--- src/rtl/fc_pkg.sv ---
// Shared definitions for the ternary fully-connected layer: weight codes,
// FSM states, internal accumulator sizing and the output clamp.
package fc_pkg;

  localparam logic [1:0] TW_POS  = 2'b01;
  localparam logic [1:0] TW_NEG  = 2'b11;
  localparam logic [1:0] TW_ZERO = 2'b00;

  typedef enum logic {ST_ACC, ST_OUT} state_e;

  // Accumulator width large enough that N_IN full-scale beats cannot overflow.
  function automatic int acc_int_w(input int a_w, input int n_in);
    return a_w + $clog2(n_in) + 1;
  endfunction

  // Clamp to ACC_W signed range; without bypass the lower bound is 0 (ReLU).
  function automatic logic signed [63:0] sat_relu(input logic signed [63:0] v,
                                                  input int acc_w,
                                                  input logic bypass);
    logic signed [63:0] hi, lo;
    hi = (64'sd1 <<< (acc_w - 1)) - 64'sd1;
    lo = bypass ? -(64'sd1 <<< (acc_w - 1)) : 64'sd0;
    if (v > hi)      return hi;
    else if (v < lo) return lo;
    else             return v;
  endfunction

endpackage

--- src/rtl/fc_ternary_neuron.sv ---
// One neuron: ternary add/sub/skip accumulator with load-on-first-beat and
// a saturated, optionally rectified result register captured on the last beat.
module fc_ternary_neuron
  import fc_pkg::*;
#(
  parameter int A_W   = 9,
  parameter int ACC_W = 16,
  parameter int AI    = 13
) (
  input  logic                    clk,
  input  logic                    rst_n,
  input  logic                    i_beat,
  input  logic                    i_first,
  input  logic                    i_last,
  input  logic                    i_bypass,
  input  logic [1:0]              i_wt,
  input  logic signed [A_W-1:0]   i_act,
  output logic signed [ACC_W-1:0] o_res
);

  logic signed [AI-1:0]    w_act_x;
  logic signed [AI-1:0]    w_term;
  logic signed [AI-1:0]    w_sum;
  logic signed [AI-1:0]    r_acc;
  logic signed [ACC_W-1:0] r_res;

  assign w_act_x = AI'(i_act);

  // Map the ternary code onto +a / -a / 0; the reserved code 10 falls to 0.
  always_comb begin
    w_term = '0;
    case (i_wt)
      TW_POS:  w_term = w_act_x;
      TW_NEG:  w_term = -w_act_x;
      default: w_term = '0;
    endcase
  end

  // First beat of a frame overwrites, so no explicit clear between frames.
  assign w_sum = i_first ? w_term : r_acc + w_term;

  // Accumulate each accepted beat; register the clamped result on the last.
  always_ff @(posedge clk) begin
    if (!rst_n) begin
      r_acc <= '0;
      r_res <= '0;
    end else if (i_beat) begin
      r_acc <= w_sum;
      if (i_last)
        r_res <= ACC_W'(sat_relu(64'(w_sum), ACC_W, i_bypass));
    end
  end

  assign o_res = r_res;

endmodule

--- src/rtl/fc_ternary_layer.sv ---
// Ternary-weight fully-connected layer: streams N_IN activations, updates
// N_OUT neurons in parallel, then holds the result vector until accepted.
module fc_ternary_layer
  import fc_pkg::*;
#(
  parameter int N_IN  = 8,
  parameter int N_OUT = 10,
  parameter int A_W   = 9,
  parameter int ACC_W = 16
) (
  input  logic                           clk,
  input  logic                           rst_n,
  input  logic                           in_valid,
  output logic                           in_ready,
  input  logic [A_W-1:0]                 in_data,
  input  logic                           relu_bypass,
  input  logic                           wt_we,
  input  logic [$clog2(N_OUT*N_IN)-1:0]  wt_addr,
  input  logic [1:0]                     wt_data,
  output logic                           busy,
  output logic                           out_valid,
  input  logic                           out_ready,
  output logic [N_OUT*ACC_W-1:0]         out_data
);

  localparam int NW = N_OUT * N_IN;
  localparam int AW = $clog2(NW);
  localparam int CW = $clog2(N_IN);
  localparam int AI = acc_int_w(A_W, N_IN);
  localparam logic [CW-1:0] CNT_LAST = CW'(N_IN - 1);

  state_e        r_state;
  logic [CW-1:0] r_cnt;
  logic          r_out_valid;
  logic [1:0]    r_wt [NW];

  logic w_accept;
  logic w_first;
  logic w_last;

  assign in_ready  = (r_state == ST_ACC);
  assign busy      = (r_cnt != '0) || (r_state == ST_OUT);
  assign out_valid = r_out_valid;
  assign w_accept  = in_valid && in_ready;
  assign w_first   = (r_cnt == '0);
  assign w_last    = (r_cnt == CNT_LAST);

  // Frame sequencing: count beats in ACC, hold the result in OUT until taken.
  always_ff @(posedge clk) begin
    if (!rst_n) begin
      r_state     <= ST_ACC;
      r_cnt       <= '0;
      r_out_valid <= 1'b0;
    end else begin
      case (r_state)
        ST_ACC: begin
          if (w_accept) begin
            if (w_last) begin
              r_cnt       <= '0;
              r_state     <= ST_OUT;
              r_out_valid <= 1'b1;
            end else begin
              r_cnt <= r_cnt + CW'(1);
            end
          end
        end
        ST_OUT: begin
          if (out_ready) begin
            r_state     <= ST_ACC;
            r_out_valid <= 1'b0;
          end
        end
        default: begin
          r_state     <= ST_ACC;
          r_out_valid <= 1'b0;
        end
      endcase
    end
  end

  // Weight store; writes are ignored mid-frame so a frame sees one weight set.
  always_ff @(posedge clk) begin
    if (!rst_n) begin
      for (int k = 0; k < NW; k++) r_wt[k] <= TW_ZERO;
    end else if (wt_we && !busy && (int'(wt_addr) < NW)) begin
      r_wt[wt_addr] <= wt_data;
    end
  end

  for (genvar j = 0; j < N_OUT; j++) begin : g_neuron
    localparam logic [AW-1:0] BASE = AW'(j * N_IN);
    logic [AW-1:0]           w_idx;
    logic [1:0]              w_wt;
    logic signed [ACC_W-1:0] w_res;

    assign w_idx = BASE + AW'(r_cnt);
    assign w_wt  = r_wt[w_idx];

    fc_ternary_neuron #(
      .A_W  (A_W),
      .ACC_W(ACC_W),
      .AI   (AI)
    ) u_neuron (
      .clk     (clk),
      .rst_n   (rst_n),
      .i_beat  (w_accept),
      .i_first (w_first),
      .i_last  (w_last),
      .i_bypass(relu_bypass),
      .i_wt    (w_wt),
      .i_act   (in_data),
      .o_res   (w_res)
    );

    assign out_data[j*ACC_W +: ACC_W] = w_res;
  end

endmodule

--- config.mk ---
export PLATFORM = asap7
export DESIGN_NAME = fc_ternary_layer
export DESIGN_NICKNAME = d
export VERILOG_FILES = /design/src/rtl/fc_pkg.sv /design/src/rtl/fc_ternary_neuron.sv /design/src/rtl/fc_ternary_layer.sv
export SDC_FILE = /design/constraint.sdc
export NUM_CORES = 1
export LEC_CHECK = 0
export BUFFER_PORTS_ARGS = -buffer_cell BUFx3_ASAP7_75t_R
export CAP_MARGIN = 15
export CORE_MARGIN = 1
export CORE_UTILIZATION = 63
export CORNER = TC
export DETAILED_ROUTE_END_ITERATION = 8
export GPL_ROUTABILITY_DRIVEN = 0
export HOLD_SLACK_MARGIN = 12.0
export PLACE_DENSITY = 0.81
export SYNTH_ARGS = -nofsm -noshare
export SYNTH_HDL_FRONTEND = slang
export SYNTH_SLANG_ARGS = --single-unit
--- constraint.sdc ---
# times in ps, capacitances in fF
create_clock -name clk -period 860 [get_ports clk]
set_input_delay 86 -clock clk [delete_from_list [all_inputs] [get_ports clk]]
set_output_delay 86 -clock clk [all_outputs]
set_load 0.5 [all_outputs]
**Word level (Yosys, flattened, before mapping)**

Memories as Yosys holds them, arrays and structs flattened. A register that Yosys moved wholly into a read port is not among the register bits.
Cells that the tools add are included.

- Memories kept: 1
- Memory bits (writable): 160
- Input port bits: 24
- Flip-flop bits (word level): 295
- Output and inout bits: 163

Memories:

| memory | depth | width | rd ports | clocked after memory_dff | wr ports | line | text |
|---|---|---|---|---|---|---|---|
| r_wt | 80 | 2 | 10 | 1 | 80 | fc_ternary_layer.sv:35 | `logic [1:0] r_wt [NW];` |

- Muxes and demuxes: 59
- Reductions and logical operators: 11
- Equality and inequality tests: 24
- Bitwise operators: 1
- $lt $le $gt $ge: 21
- Add/subtract/negate cells: 21

Operators by type and width:

| operator | number |
|---|---|
| less-than comparator 13 x 64 -> 1 bit | 10 |
| 2-to-1 mux 16 bit | 20 |
| case mux 13 bit (2 select lines) | 10 |
| greater-than comparator 13 x 16 -> 1 bit, second input constant | 10 |
| adder 13 bit | 10 |
| 2-to-1 mux 13 bit | 10 |
| 2-to-1 mux 64 bit | 1 |
| adder 6 x 3 -> 7 bit, first input constant | 4 |
| 2-to-1 mux 7 bit | 3 |
| equality test 2 x 1 -> 1 bit, second input constant | 10 |
| equality test 2 bit, second input constant | 10 |
| adder 7 x 3 -> 7 bit, first input constant | 2 |
| negation 9 -> 13 bit | 1 |
| adder 5 x 3 -> 6 bit, first input constant | 2 |
| 2-to-1 mux 1 bit | 11 |
| less-than comparator 7 bit, second input constant | 1 |
| adder 4 x 3 -> 5 bit, first input constant | 1 |
| != test 2 x 1 -> 1 bit, second input constant | 2 |
| case mux 1 bit (2 select lines) | 2 |
| AND reduction 2 bit | 2 |
| adder 3 x 1 -> 3 bit, second input constant | 1 |
| equality test 3 bit, second input constant | 1 |
| logical AND 1 bit | 3 |
| logical NOT 3 bit | 1 |
| 9 further kinds | 9 |

**Depth between registers and ports, before layout**

Gate-level depths: netlist (run 1).

- Depth in word-level cells: 10
- Mapped depth: 21

**Modules after synthesis**

Synthesis (run 1) repeated with hierarchy kept, for this count alone.

- Cell total of the unflattened synthesis: 3889
- Area, all modules: 478.443 um^2

Modules (own cells, without submodules):

| module | area each (um^2) | cells an instance | instances | seq. area each (um^2) |
|---|---|---|---|---|
| fc_ternary_neuron at g_neuron[0].u_neuron ... | 34.248 | 285 | 8 | 7.582 |
| fc_ternary_layer | 137.212 | 1041 | 1 | 48.989 |
| fc_ternary_neuron at g_neuron[8].u_neuron ... | 33.621 | 284 | 2 | 7.582 |

**Worst setup path after synthesis (run 1)**

No wires, ideal clock.

- Kind: reg-to-reg
- Start point: register r_cnt[1]
- End point: register g_neuron[8].u_neuron.r_res[0]
- Cell stages (with the launch flop): 22
- Library setup time: 20.1 ps
- Data arrival time: 644.4 ps
- Slack: 195.5 ps
- Cell sequence: DFFHQNx1 > BUFx6f > BUFx6f > BUFx3 > AND2x2 > AOI211x1 > OR3x1 > BUFx2 > AND3x1 > XNOR2x2 > AND2x2 > FAx1 > INVx1 > AO32x1 > AO211x2 > AO211x2 > AO32x1 > OR3x1 > XNOR2x1 > AO21x1 > BUFx3 > OAI22x1

- Word-level cells in the longest chain between the ends: 9

RTL lines:

| element | line | text |
|---|---|---|
| start: declaration | fc_ternary_layer.sv:33 | `logic [CW-1:0] r_cnt;` |
| start signal: assignment | fc_ternary_layer.sv:63 | `r_cnt <= r_cnt + CW'(1);` |
| adder 7 x 3 -> 7 bit | fc_ternary_layer.sv:96 | `assign w_idx = BASE + AW'(r_cnt);` |
| memory read (80 x 2 bit) | -- |  |
| equality test 2 bit or equality test 2 x 1 -> 1 bit (tied branches) | fc_ternary_neuron.sv:32 | `case (i_wt)` |
| case mux 13 bit (2 select lines) | fc_ternary_neuron.sv:32 |  |
| adder 13 bit | fc_ternary_neuron.sv:40 | `assign w_sum = i_first ? w_term : r_acc + w_term;` |
| 2-to-1 mux 13 bit | fc_ternary_neuron.sv:40 |  |
| less-than comparator 13 x 64 -> 1 bit | fc_pkg.sv:24 | `else if (v < lo) return lo;` |
| 2-to-1 mux 16 bit | fc_pkg.sv:24 |  |
| 2-to-1 mux 16 bit | fc_pkg.sv:23 | `if (v > hi) return hi;` |
| end signal: assignment | fc_ternary_neuron.sv:50 | `r_res <= ACC_W'(sat_relu(64'(w_sum), ACC_W, i_bypass));` |
| end: declaration | fc_ternary_neuron.sv:25 | `logic signed [ACC_W-1:0] r_res;` |

Several ways; a longest one is shown, not always the timed one.
A chain may end at the register's enable or synchronous reset.

**Worst setup path in the final report (run 1)**

- Start point: register r_cnt[1]
- End point: register g_neuron[8].u_neuron.r_res[5]

Same word-level chain as after synthesis.

==> results of run 1 <==
==> worst paths after layout <==
kind,endpoint,cells past startpoint,startpoint
worst max-delay path,g_neuron[8].u_neuron.o_res[5],17,r_cnt[1]
worst min-delay path,r_state,4,out_ready
worst max register to register,g_neuron[8].u_neuron.o_res[5],17,r_cnt[1]
worst min register to register,g_neuron[6].u_neuron.o_res[3],1,g_neuron[6].u_neuron.o_res[3]
==> flip-flops by register name (all words and copies together) (netlist names), named ones only <==
name / flops
r_wt: 160
out_valid: 1
g_neuron.u_neuron.r_acc: 130
g_neuron.u_neuron.o_res: 130
r_cnt: 3
r_state: 1
==> cells in the final DEF (no fill, tap or decap), types with 16 or more instances in the layout <==
| master | Yosys | routed |
|---|---|---|
| OR3x1 | 175 | 175 |
| AO21x1 | 402 | 402 |
| OAI22x1 | 85 | 85 |
| AOI22x1 | 17 | 17 |
| BUFx3 | 32 | 206 |
| AO32x1 | 69 | 69 |
| OA211x2 | 229 | 229 |
| MAJx2 | 31 | 31 |
| INVx1 | 450 | 449 |
| OR5x1 | 29 | 29 |
| AND5x1 | 16 | 16 |
| NOR3x1 | 28 | 28 |
| AO221x1 | 29 | 29 |
| AO211x2 | 27 | 27 |
| OAI21x1 | 56 | 56 |
| NOR2x1 | 167 | 167 |
| XNOR2x2 | 181 | 181 |
| OA31x2 | 21 | 21 |
| AOI211x1 | 63 | 63 |
| DFFHQNx1 | 428 | 427 |
| AND3x1 | 229 | 229 |
| AO22x1 | 20 | 20 |
| OR4x1 | 30 | 30 |
| AOI21x1 | 61 | 61 |
| AND4x1 | 35 | 35 |
| OR2x2 | 68 | 68 |
| BUFx16f | 0 | 22 |
| AND2x2 | 250 | 250 |
| OA21x2 | 164 | 164 |
| NAND2x1 | 219 | 219 |
==> through the flow <==
step | total power [mW] | instance area (µm²) | hold WS [ps] | setup slack [ps] | instances
after floorplan | 1.06 | 480 | 50.5 | 196 | 4023
after global placement | 1.10 | 480 | 51.7 | 105 | 4154
after detailed placement | 1.10 | 480 | 51.9 | 100 | 4154
after CTS | 1.55 | 491 | 12.9 | 85.4 | 4199
after global routing | 1.59 | 491 | 18.8 | 46.8 | 4199
final | 1.56 | 491 | 22.2 | 59.7 | 4199
==> worst max-delay path: stages, from the launching register on <==
cell	delay [ps]
DFFHQNx3	103
BUFx3	59
NAND2x1	32
OA211x2	38
OR3x1	59
AND3x1	46
XNOR2x2	38
AND2x2	24
FAx1	42
INVx1	24
AO32x1	37
AO211x2	29
AO211x2	34
AO32x1	34
OR3x1	34
XNOR2x1	31
AO21x1	58
OAI22x1	26
==> repair_timing <==
| action | CTS | global route |
|---|---|---|
| setup buffers | 0 | 0 |
| hold endpoints to repair | 1 | 0 |
| hold buffers | 1 | 0 |
==> layer usage <==
metal  vias up  GRT usage, %  part of all wire [%]
M6           4        0.0142                 0.017
M4         246          3.60                    14
M1       13839             -                     -
M5           6          2.08                   2.1
M7           -        0.0705                 0.087
M2       20281          37.5                    36
M3        2921          31.0                    48
==> power by group <==
| part | internal [mW] | leakage, nW | switching (mW) |
|---|---|---|---|
| Combinational | 0.192 | 363 | 0.260 |
| Clock | 0.250 | 16.5 | 0.223 |
| Sequential | 0.610 | 94.5 | 0.0260 |
==> kinds of logic after synthesis <==
| group | count (synthesis) | share of synthesized area (%) |
|---|---|---|
| adders and majority gates | 45 | 1.44 |
| buffers and inverters | 791 | 9.71 |
| and+or+nand+nor | 1268 | 24.3 |
| AOI/OAI and AO/OA | 1289 | 31.8 |
| DFF | 428 | 26.0 |
| xor gates and xnor gates | 202 | 6.77 |
==> area by class of cell <==
cell class | instances | area share, %
clock buffer | 38 | 2.05
sequential | 428 | 25.4
tap | 253 | 1.50
inverter | 453 | 4.04
clock inverter | 6 | 0.175
multi-input combinational | 2804 | 62.8
timing repair buffer | 217 | 4.00
==> flow_summary.yaml, run 1 <==
timing:
  skew_ps: 12.0
  tns_ps: 0
  rsz0062_at_grt: "no"
  tightest_slew_ps: 282
  final_hold_viol_count: 0
  setup_violations: 0
  fmax_ghz: 1.25
  finalCriticalPeriod_ps: 800
  final.period_utilization_pct: 93.1
  slew_headroom_pct: 12.0
  slew_violations: 0
final_layout:
  fin_util_pct: 65.4
  fillers: 4006
  syn_to_final_growth_pct: 2.34
  drive_gt1_share_pct: 32.8
  final-seq-area_um2: 125
  antenna_cells: 0
  multi_input_area_um2: 309
  final_nets: 3966
synth:
  synth_top_area_share_pct: 26.0
  syn_avg_cell_area_um2: 0.119
  yosys-top-cells-area: "DFFHQNx1 26%, AO21x1 7.3%, XNOR2x2 6.0%, OA211x2 5.6%, AND2x2 4.6%"
  synth_common_cells: "450 x INVx1, 428 x DFFHQNx1, 402 x AO21x1, 279 x BUFx2, 250 x AND2x2"
  yosysUniqueCellTypes: 54
  yosysSeqAreaShare_pct: 26.0
  yosys_register_bits: 428
  ys_warn_count: 1
  synth_top_area_cell: "DFFHQNx1"
  syn_inst: 4023
  synthFlopType: "DFFHQNx1"
  synth_area_um2: 480
  async_flop_share_pct: 0
  synth.most_common_cell: "INVx1"
  synth_fp_nets: 4061
clock_tree:
  cts_buffer_depth: 3
  ctsResizeCount: 0
  numCtsBuffers: 24
  cts_tree: "built"
  path_clk_slew_ps: 22
  cts_root_buf: "BUFx8"
  clock-sinks: 428
  clkLatencyLatePin_ps: 103
  htreeDepth: 1
drt:
  vias_per_cell: 8.88
  wl_m4_um: 1580
  drc: 0
  vias: 37297
  drt_pre_antenna_iters: 5
  wl_per_cell_um: 2.74
  drtIter0Drc: 1103
  drt-m2-wl_um: 4180
  finalWirelength_um: 11500
  antenna_left: 0
  routed-wl-m3_um: 5500
floorplanning:
  die_x_um: 29.6
  die_y_um: 29.6
  die_area_um2: 877
  core.rowCount: 101
  start_util_pct: 63.9
  ios: 187
  core_area_um2: 751
global_routing:
  grt_pass1_vias: 31893
  grt_pass1_wl_um: 17300
  globalRouteOverflowTotal: 0
  grt_max_degree: 170
  grt_usage_pct: 15.3
setup_path:
  crit_fanout: 44
  cp-end-kind: "register"
  r2r_slack_ps: 60
  worstPathRequired_ps: 935
  cp-start-kind: "register"
  critical_path_arrival_ps: 876
  criticalPathCategory: "register to register"
placement:
  portBuffers: 186
  hpwl_um: 8060
power_and_ir_drop:
  peakVddDrop_v: 0.00174
  p_per_area_nw_per_um2: 3170
  power_leakage_nw: 474
min_path:
  min_path_type: "input port to register"
run_status:
  status: "finished clean"
job:
  maxCapViolations: 0
No activity file was read; power rests on OpenSTA's default activity.
==> run 2: changes to the inputs <==
Settings changed: CTS_CLUSTER_SIZE set to 30, PLACE_DENSITY 0.81 to 0.93.
==> flow_summary.yaml, run 2 (synthesis results as in run 1) <==
drt:
  top_layer: "M6"
  finalWirelength_um: 11500
  drtIter0Drc: 1175
  drt-m2-wl_um: 3670
  vias: 37720
  wl_m4_um: 1860
  routed-wl-m3_um: 5630
  antenna_left: 0
  wl_per_cell_um: 2.74
  vias_per_cell: 8.99
  drt_pre_antenna_iters: 5
  drc: 0
setup_path:
  critical_path_arrival_ps: 848
  cp_cell_sequence: "BUFx10 -> AND2x2 -> AOI211x1 -> OR3x1 -> AND3x1 -> XNOR2x2 -> AND2x2 -> FAx1 -> INVx1 -> AO32x1 -> AO211x2 -> AO211x2 -> AO32x1 -> OR3x1 -> XNOR2x1 -> AO21x1 -> OAI22x1"
  crit_fanout: 105
  cp-start-kind: "register"
  cp_num_cells: 17
  criticalPathCategory: "register to register"
  r2r_slack_ps: 89
  cp-end-kind: "register"
  worstPathRequired_ps: 937
  crit_family: "compound AO/OA/AOI/OAI gates"
  rr_worst_depth: 17
  reg2reg_from: "r_cnt[1]"
  crit_slowest_cell: "DFFHQNx3"
  path_buf_inv: 2
  critPathMaxStageDelay_ps: 74
  r2r-end: "g_neuron[8].u_neuron.o_res[1]"
placement:
  portBuffers: 186
  hpwl_um: 8110
power_and_ir_drop:
  p_int_mw: 1.06
  p_total_mw: 1.57
  power_frac_comb_pct: 28.8
  p_per_area_nw_per_um2: 3200
  power.switching_mw: 0.514
  clockPowerShare_pct: 30.8
  power_leakage_nw: 474
  peakVddDrop_v: 0.00212
  pwr-share-seq_pct: 40.4
  switching_share_pct: 32.7
timing:
  slew_violations: 0
  skew_ps: 12.3
  fmax_ghz: 1.30
  rsz0062_at_grt: "no"
  tns_ps: 0
  final_hold_viol_count: 0
  tightest_slew_ps: 304
  finalCriticalPeriod_ps: 771
  slew_headroom_pct: 4.93
  setup_violations: 0
  final.period_utilization_pct: 89.7
global_routing:
  grt_max_degree: 125
  globalRouteOverflowTotal: 0
  grt_pass1_vias: 32865
  grt_usage_pct: 15.2
  grt_pass1_wl_um: 17400
floorplanning:
  die_y_um: 29.6
  start_util_pct: 63.9
  ios: 187
  core_area_um2: 751
  core.rowCount: 101
  die_x_um: 29.6
  die_area_um2: 877
final_layout:
  final_common_cell: "INVx1"
  antenna_cells: 0
  final_nets: 3965
  top_register: "r_wt"
  syn_to_final_growth_pct: 2.42
  drive_gt1_share_pct: 32.8
  largest_reg_flops: 160
  final_cell_mix: "449 x INVx1, 427 x DFFHQNx1, 402 x AO21x1"
clock_tree:
  cts_tree: "built"
  path_clk_slew_ps: 19
  cts_buffer_depth: 3
  clkLatencyLatePin_ps: 102
  numCtsBuffers: 25
  cts_root_buf: "BUFx8"
  htreeDepth: 1
  clock-sinks: 428
min_path:
  hold_end: "r_state"
  min_path_type: "input port to register"
  hp-start: "out_ready"
  min_delay_path_depth: 4
job:
  maxCapViolations: 0
run_status:
  status: "finished clean"
## run 2: cell types whose count changed in the layout (fill, tap and decap cells not counted)
cell,before,now
INVx3,1,2
BUFx24,2,4
CKINVDCx5p33,1,0
CKINVDCx11,0,1
CKINVDCx6p67,0,1
BUFx10,7,3
BUFx6f,7,5
INVx6,1,2
## run 2: how the worst max path moves through the flow
| stage | from | endpoint | slack (ps) |
|---|---|---|---|
| after floorplan | r_cnt[1] | g_neuron[8].u_neuron.o_res[0] | 196 |
| after global placement | r_cnt[1] | g_neuron[8].u_neuron.o_res[2] | 142 |
| after detailed placement | r_cnt[1] | g_neuron[7].u_neuron.r_acc[11] | 134 |
| after CTS | r_cnt[1] | g_neuron[8].u_neuron.o_res[1] | 120 |
| after global routing | r_cnt[1] | g_neuron[8].u_neuron.o_res[1] | 77 |
| final | r_cnt[1] | g_neuron[8].u_neuron.o_res[1] | 89 |
## run 2: power groups by stage
stage	Clock, mW	Sequential [mW]	Combinational (mW)
global route	0.498	0.636	0.465
detailed placement	0	0.656	0.442
global placement	0	0.656	0.436
finish	0.484	0.636	0.452
floorplan	0	0.647	0.416
CTS	0.482	0.637	0.444
## run 2: cell type report
| cell class | instances | area (µm²) |
|---|---|---|
| clock buffers | 36 | 10.1 |
| clock inverters | 9 | 1.46 |
| fillers | 3422 | 259 |
| inverters | 453 | 19.9 |
| multi-input cells | 2804 | 309 |
| flip-flops and latches | 428 | 125 |
| well taps | 253 | 7.38 |
| repair buffers | 215 | 19.3 |
## run 2: what timing repair did
action                    4_1_cts  5_1_grt
hold endpoints to repair        1        0
gates resized for setup         0        0
setup buffers                   0        0
hold buffers                    1        0
## run 2: per-stage QoR
stage          worst slack (ps)  std cells  utilization, %  area, µm²  hold WS, ps
2_1_floorplan               196       4023               -        480         50.5
3_3_place_gp                142       4152            63.9        480         51.8
3_5_place_dp                134       4152            63.9        480         52.2
4_1_cts                     120       4198            65.5        492         21.3
5_1_grt                    76.9       4198            65.5        492         22.8
6_report                   88.5       4198            65.5        492         25.5
## run 2: metal layers
metal  GRT usage [%]  vias up
M7            0.0192        -
M6                 0        0
M5              2.73       18
M4              4.26      336
M3              31.4     3461
M2              35.6    20065
M1                 -    13840
## run 2: worst register-to-register path, delay by kind of cell (launching register included)
family                     cells  stage delay (ps)
DFF                            1               74
adders and majority gates      1               43
xor gates and xnor gates       2               69
buffers and inverters          2               71
AOI/OAI and AO/OA              7              247
and+or+nand+nor                5              243
==> run 3: changes to the inputs <==
--- a/config.mk
+++ b/config.mk
@@ -15,5 +15,6 @@
 export GPL_ROUTABILITY_DRIVEN = 0
 export HOLD_SLACK_MARGIN = 12.0
-export PLACE_DENSITY = 0.93
+export PLACE_DENSITY = 0.87
+export RECOVER_POWER = 100
 export SYNTH_ARGS = -nofsm -noshare
 export SYNTH_HDL_FRONTEND = slang
==> constraint.sdc (replaced) <==
# times in ps, capacitances in fF
create_clock -name clk -period 860 [get_ports clk]
set_input_delay 172 -clock clk [delete_from_list [all_inputs] [get_ports clk]]
set_output_delay 172 -clock clk [all_outputs]
set_load 0.5 [all_outputs]
==> flow_summary.yaml, run 3 (synthesis results as in run 1) <==
global_routing:
  globalRouteOverflowTotal: 0
  grt_max_degree: 127
  grt_pass1_vias: 32378
  grt_usage_pct: 15.0
  grt_pass1_wl_um: 17000
floorplanning:
  core_area_um2: 751
  ios: 187
  die_area_um2: 877
  core.rowCount: 101
  die_y_um: 29.6
  die_x_um: 29.6
  start_util_pct: 63.9
placement:
  place_inst: 4159
  dpl_cell_area_um2: 481
  hpwl_um: 7920
  portBuffers: 186
setup_path:
  critPathMaxStageDelay_ps: 82
  crit_slowest_cell: "NOR2x1"
  r2r-end: "g_neuron[9].u_neuron.o_res[7]"
  cp-end-kind: "register"
  worstPathRequired_ps: 953
  rr_worst_depth: 18
  reg2reg_from: "r_cnt[0]"
  cp-start-kind: "register"
  criticalPathCategory: "register to register"
  critical_path_arrival_ps: 890
  r2r_slack_ps: 63
  crit_fanout: 21
  cp_cell_sequence: "BUFx2 -> NOR2x1 -> OA211x2 -> AO21x1 -> OR2x2 -> NOR2x1 -> FAx1 -> INVx1 -> FAx1 -> OR3x1 -> AO21x1 -> AO32x1 -> AO221x1 -> OA211x2 -> XNOR2x2 -> AND2x2 -> XNOR2x2 -> AO32x1"
drt:
  drtIter0Drc: 1011
  vias: 37543
  vias_per_cell: 8.93
  drc: 0
  drt_pre_antenna_iters: 7
  wl_m4_um: 1670
  wl_per_cell_um: 2.69
  routed-wl-m3_um: 5530
  antenna_left: 0
  finalWirelength_um: 11300
  drt-m2-wl_um: 3840
final_layout:
  final_cell_mix: "449 x INVx1, 427 x DFFHQNx1, 402 x AO21x1"
  final_nets: 3971
  final_common_cell: "INVx1"
  final_area_um2: 490
  largest_reg_flops: 160
  top_register: "r_wt"
  drive_gt1_share_pct: 32.8
  antenna_cells: 0
  layout.cells.non_filler: 4204
  syn_to_final_growth_pct: 1.97
power_and_ir_drop:
  p_int_mw: 1.04
  clockPowerShare_pct: 30.0
  power_frac_comb_pct: 29.0
  power_leakage_nw: 463
  p_per_area_nw_per_um2: 3170
  pwr-share-seq_pct: 41.1
  power.switching_mw: 0.515
  switching_share_pct: 33.2
  peakVddDrop_v: 0.00251
  p_total_mw: 1.55
clock_tree:
  htreeDepth: 1
  ctsHoldBuffers: 0
  clkLatencyLatePin_ps: 103
  cts_buffer_depth: 3
  ctsResizeCount: 0
  cts_setup_buffers: 0
  clock-sinks: 428
  numCtsBuffers: 25
  cts_root_buf: "BUFx8"
  path_clk_slew_ps: 20
  cts_tree: "built"
timing:
  skew_ps: 12.3
  fmax_ghz: 1.25
  slew_violations: 0
  tightest_slew_ps: 251
  rsz0062_at_grt: "no"
  final.period_utilization_pct: 92.7
  slew_headroom_pct: 21.6
  final_hold_viol_count: 0
  tns_ps: 0
  finalCriticalPeriod_ps: 797
  setup_violations: 0
run_status:
  status: "finished clean"
min_path:
  hp-start: "g_neuron[2].u_neuron.o_res[8]"
  min_delay_path_depth: 1
  hold_end: "g_neuron[2].u_neuron.o_res[8]"
  min_path_type: "register to register"
job:
  maxCapViolations: 0
-- run 3: power groups by stage --
stage | Combinational, mW | Clock, mW | Sequential, mW
finish | 0.449 | 0.465 | 0.637
detailed placement | 0.442 | 0 | 0.657
global placement | 0.437 | 0 | 0.657
floorplan | 0.416 | 0 | 0.647
global route | 0.463 | 0.479 | 0.637
CTS | 0.442 | 0.462 | 0.638
-- run 3: area by class of cell --
type,count,area [µm²]
multi-input cells,2804,309
fillers,3862,261
flip-flops and latches,428,125
inverters,453,19.9
repair buffers,221,17.6
clock buffers,33,9.14
well taps,253,7.38
clock inverters,12,2.17
-- run 3: metal layers --
metal / up-vias / GRT usage [%] / part of all wire [%]
M4: 264 / 3.43 / 15
M5: 4 / 2.47 / 2.4
M1: 13848 / - / -
M7: - / 0 / 0
M2: 20270 / 35.4 / 34
M6: 0 / 0 / 0.044
M3: 3157 / 31.3 / 49
-- run 3: worst max-delay path by stage --
stage,from,to,slack [ps],cells past startpoint
2_1_floorplan,in_data[0],g_neuron[7].u_neuron.r_acc[11],137,17
3_3_place_gp,r_cnt[0],g_neuron[9].u_neuron.o_res[7],111,18
3_5_place_dp,r_cnt[0],g_neuron[9].u_neuron.o_res[7],103,18
4_1_cts,r_cnt[0],g_neuron[9].u_neuron.o_res[7],92,18
5_1_grt,r_cnt[1],g_neuron[8].u_neuron.o_res[3],41,18
6_report,r_cnt[0],g_neuron[9].u_neuron.o_res[7],63,18
-- run 3: metrics by stage --
step,util (%),setup slack (ps),hold slack (ps)
after floorplan,-,137,50.5
after global placement,64.0,111,51.7
after detailed placement,64.0,103,52.1
after CTS,65.5,92.2,52.1
after global routing,65.2,41.3,52.6
final,65.2,63.1,51.7
-- run 3: critical path, delay by kind of cell, from the launching register on --
family	cells	cell delay (ps)
compound gates	7	270
xor+xnor	2	65
fa+ha+maj	2	65
buf+inv	2	84
flops	1	76
simple gates	5	225
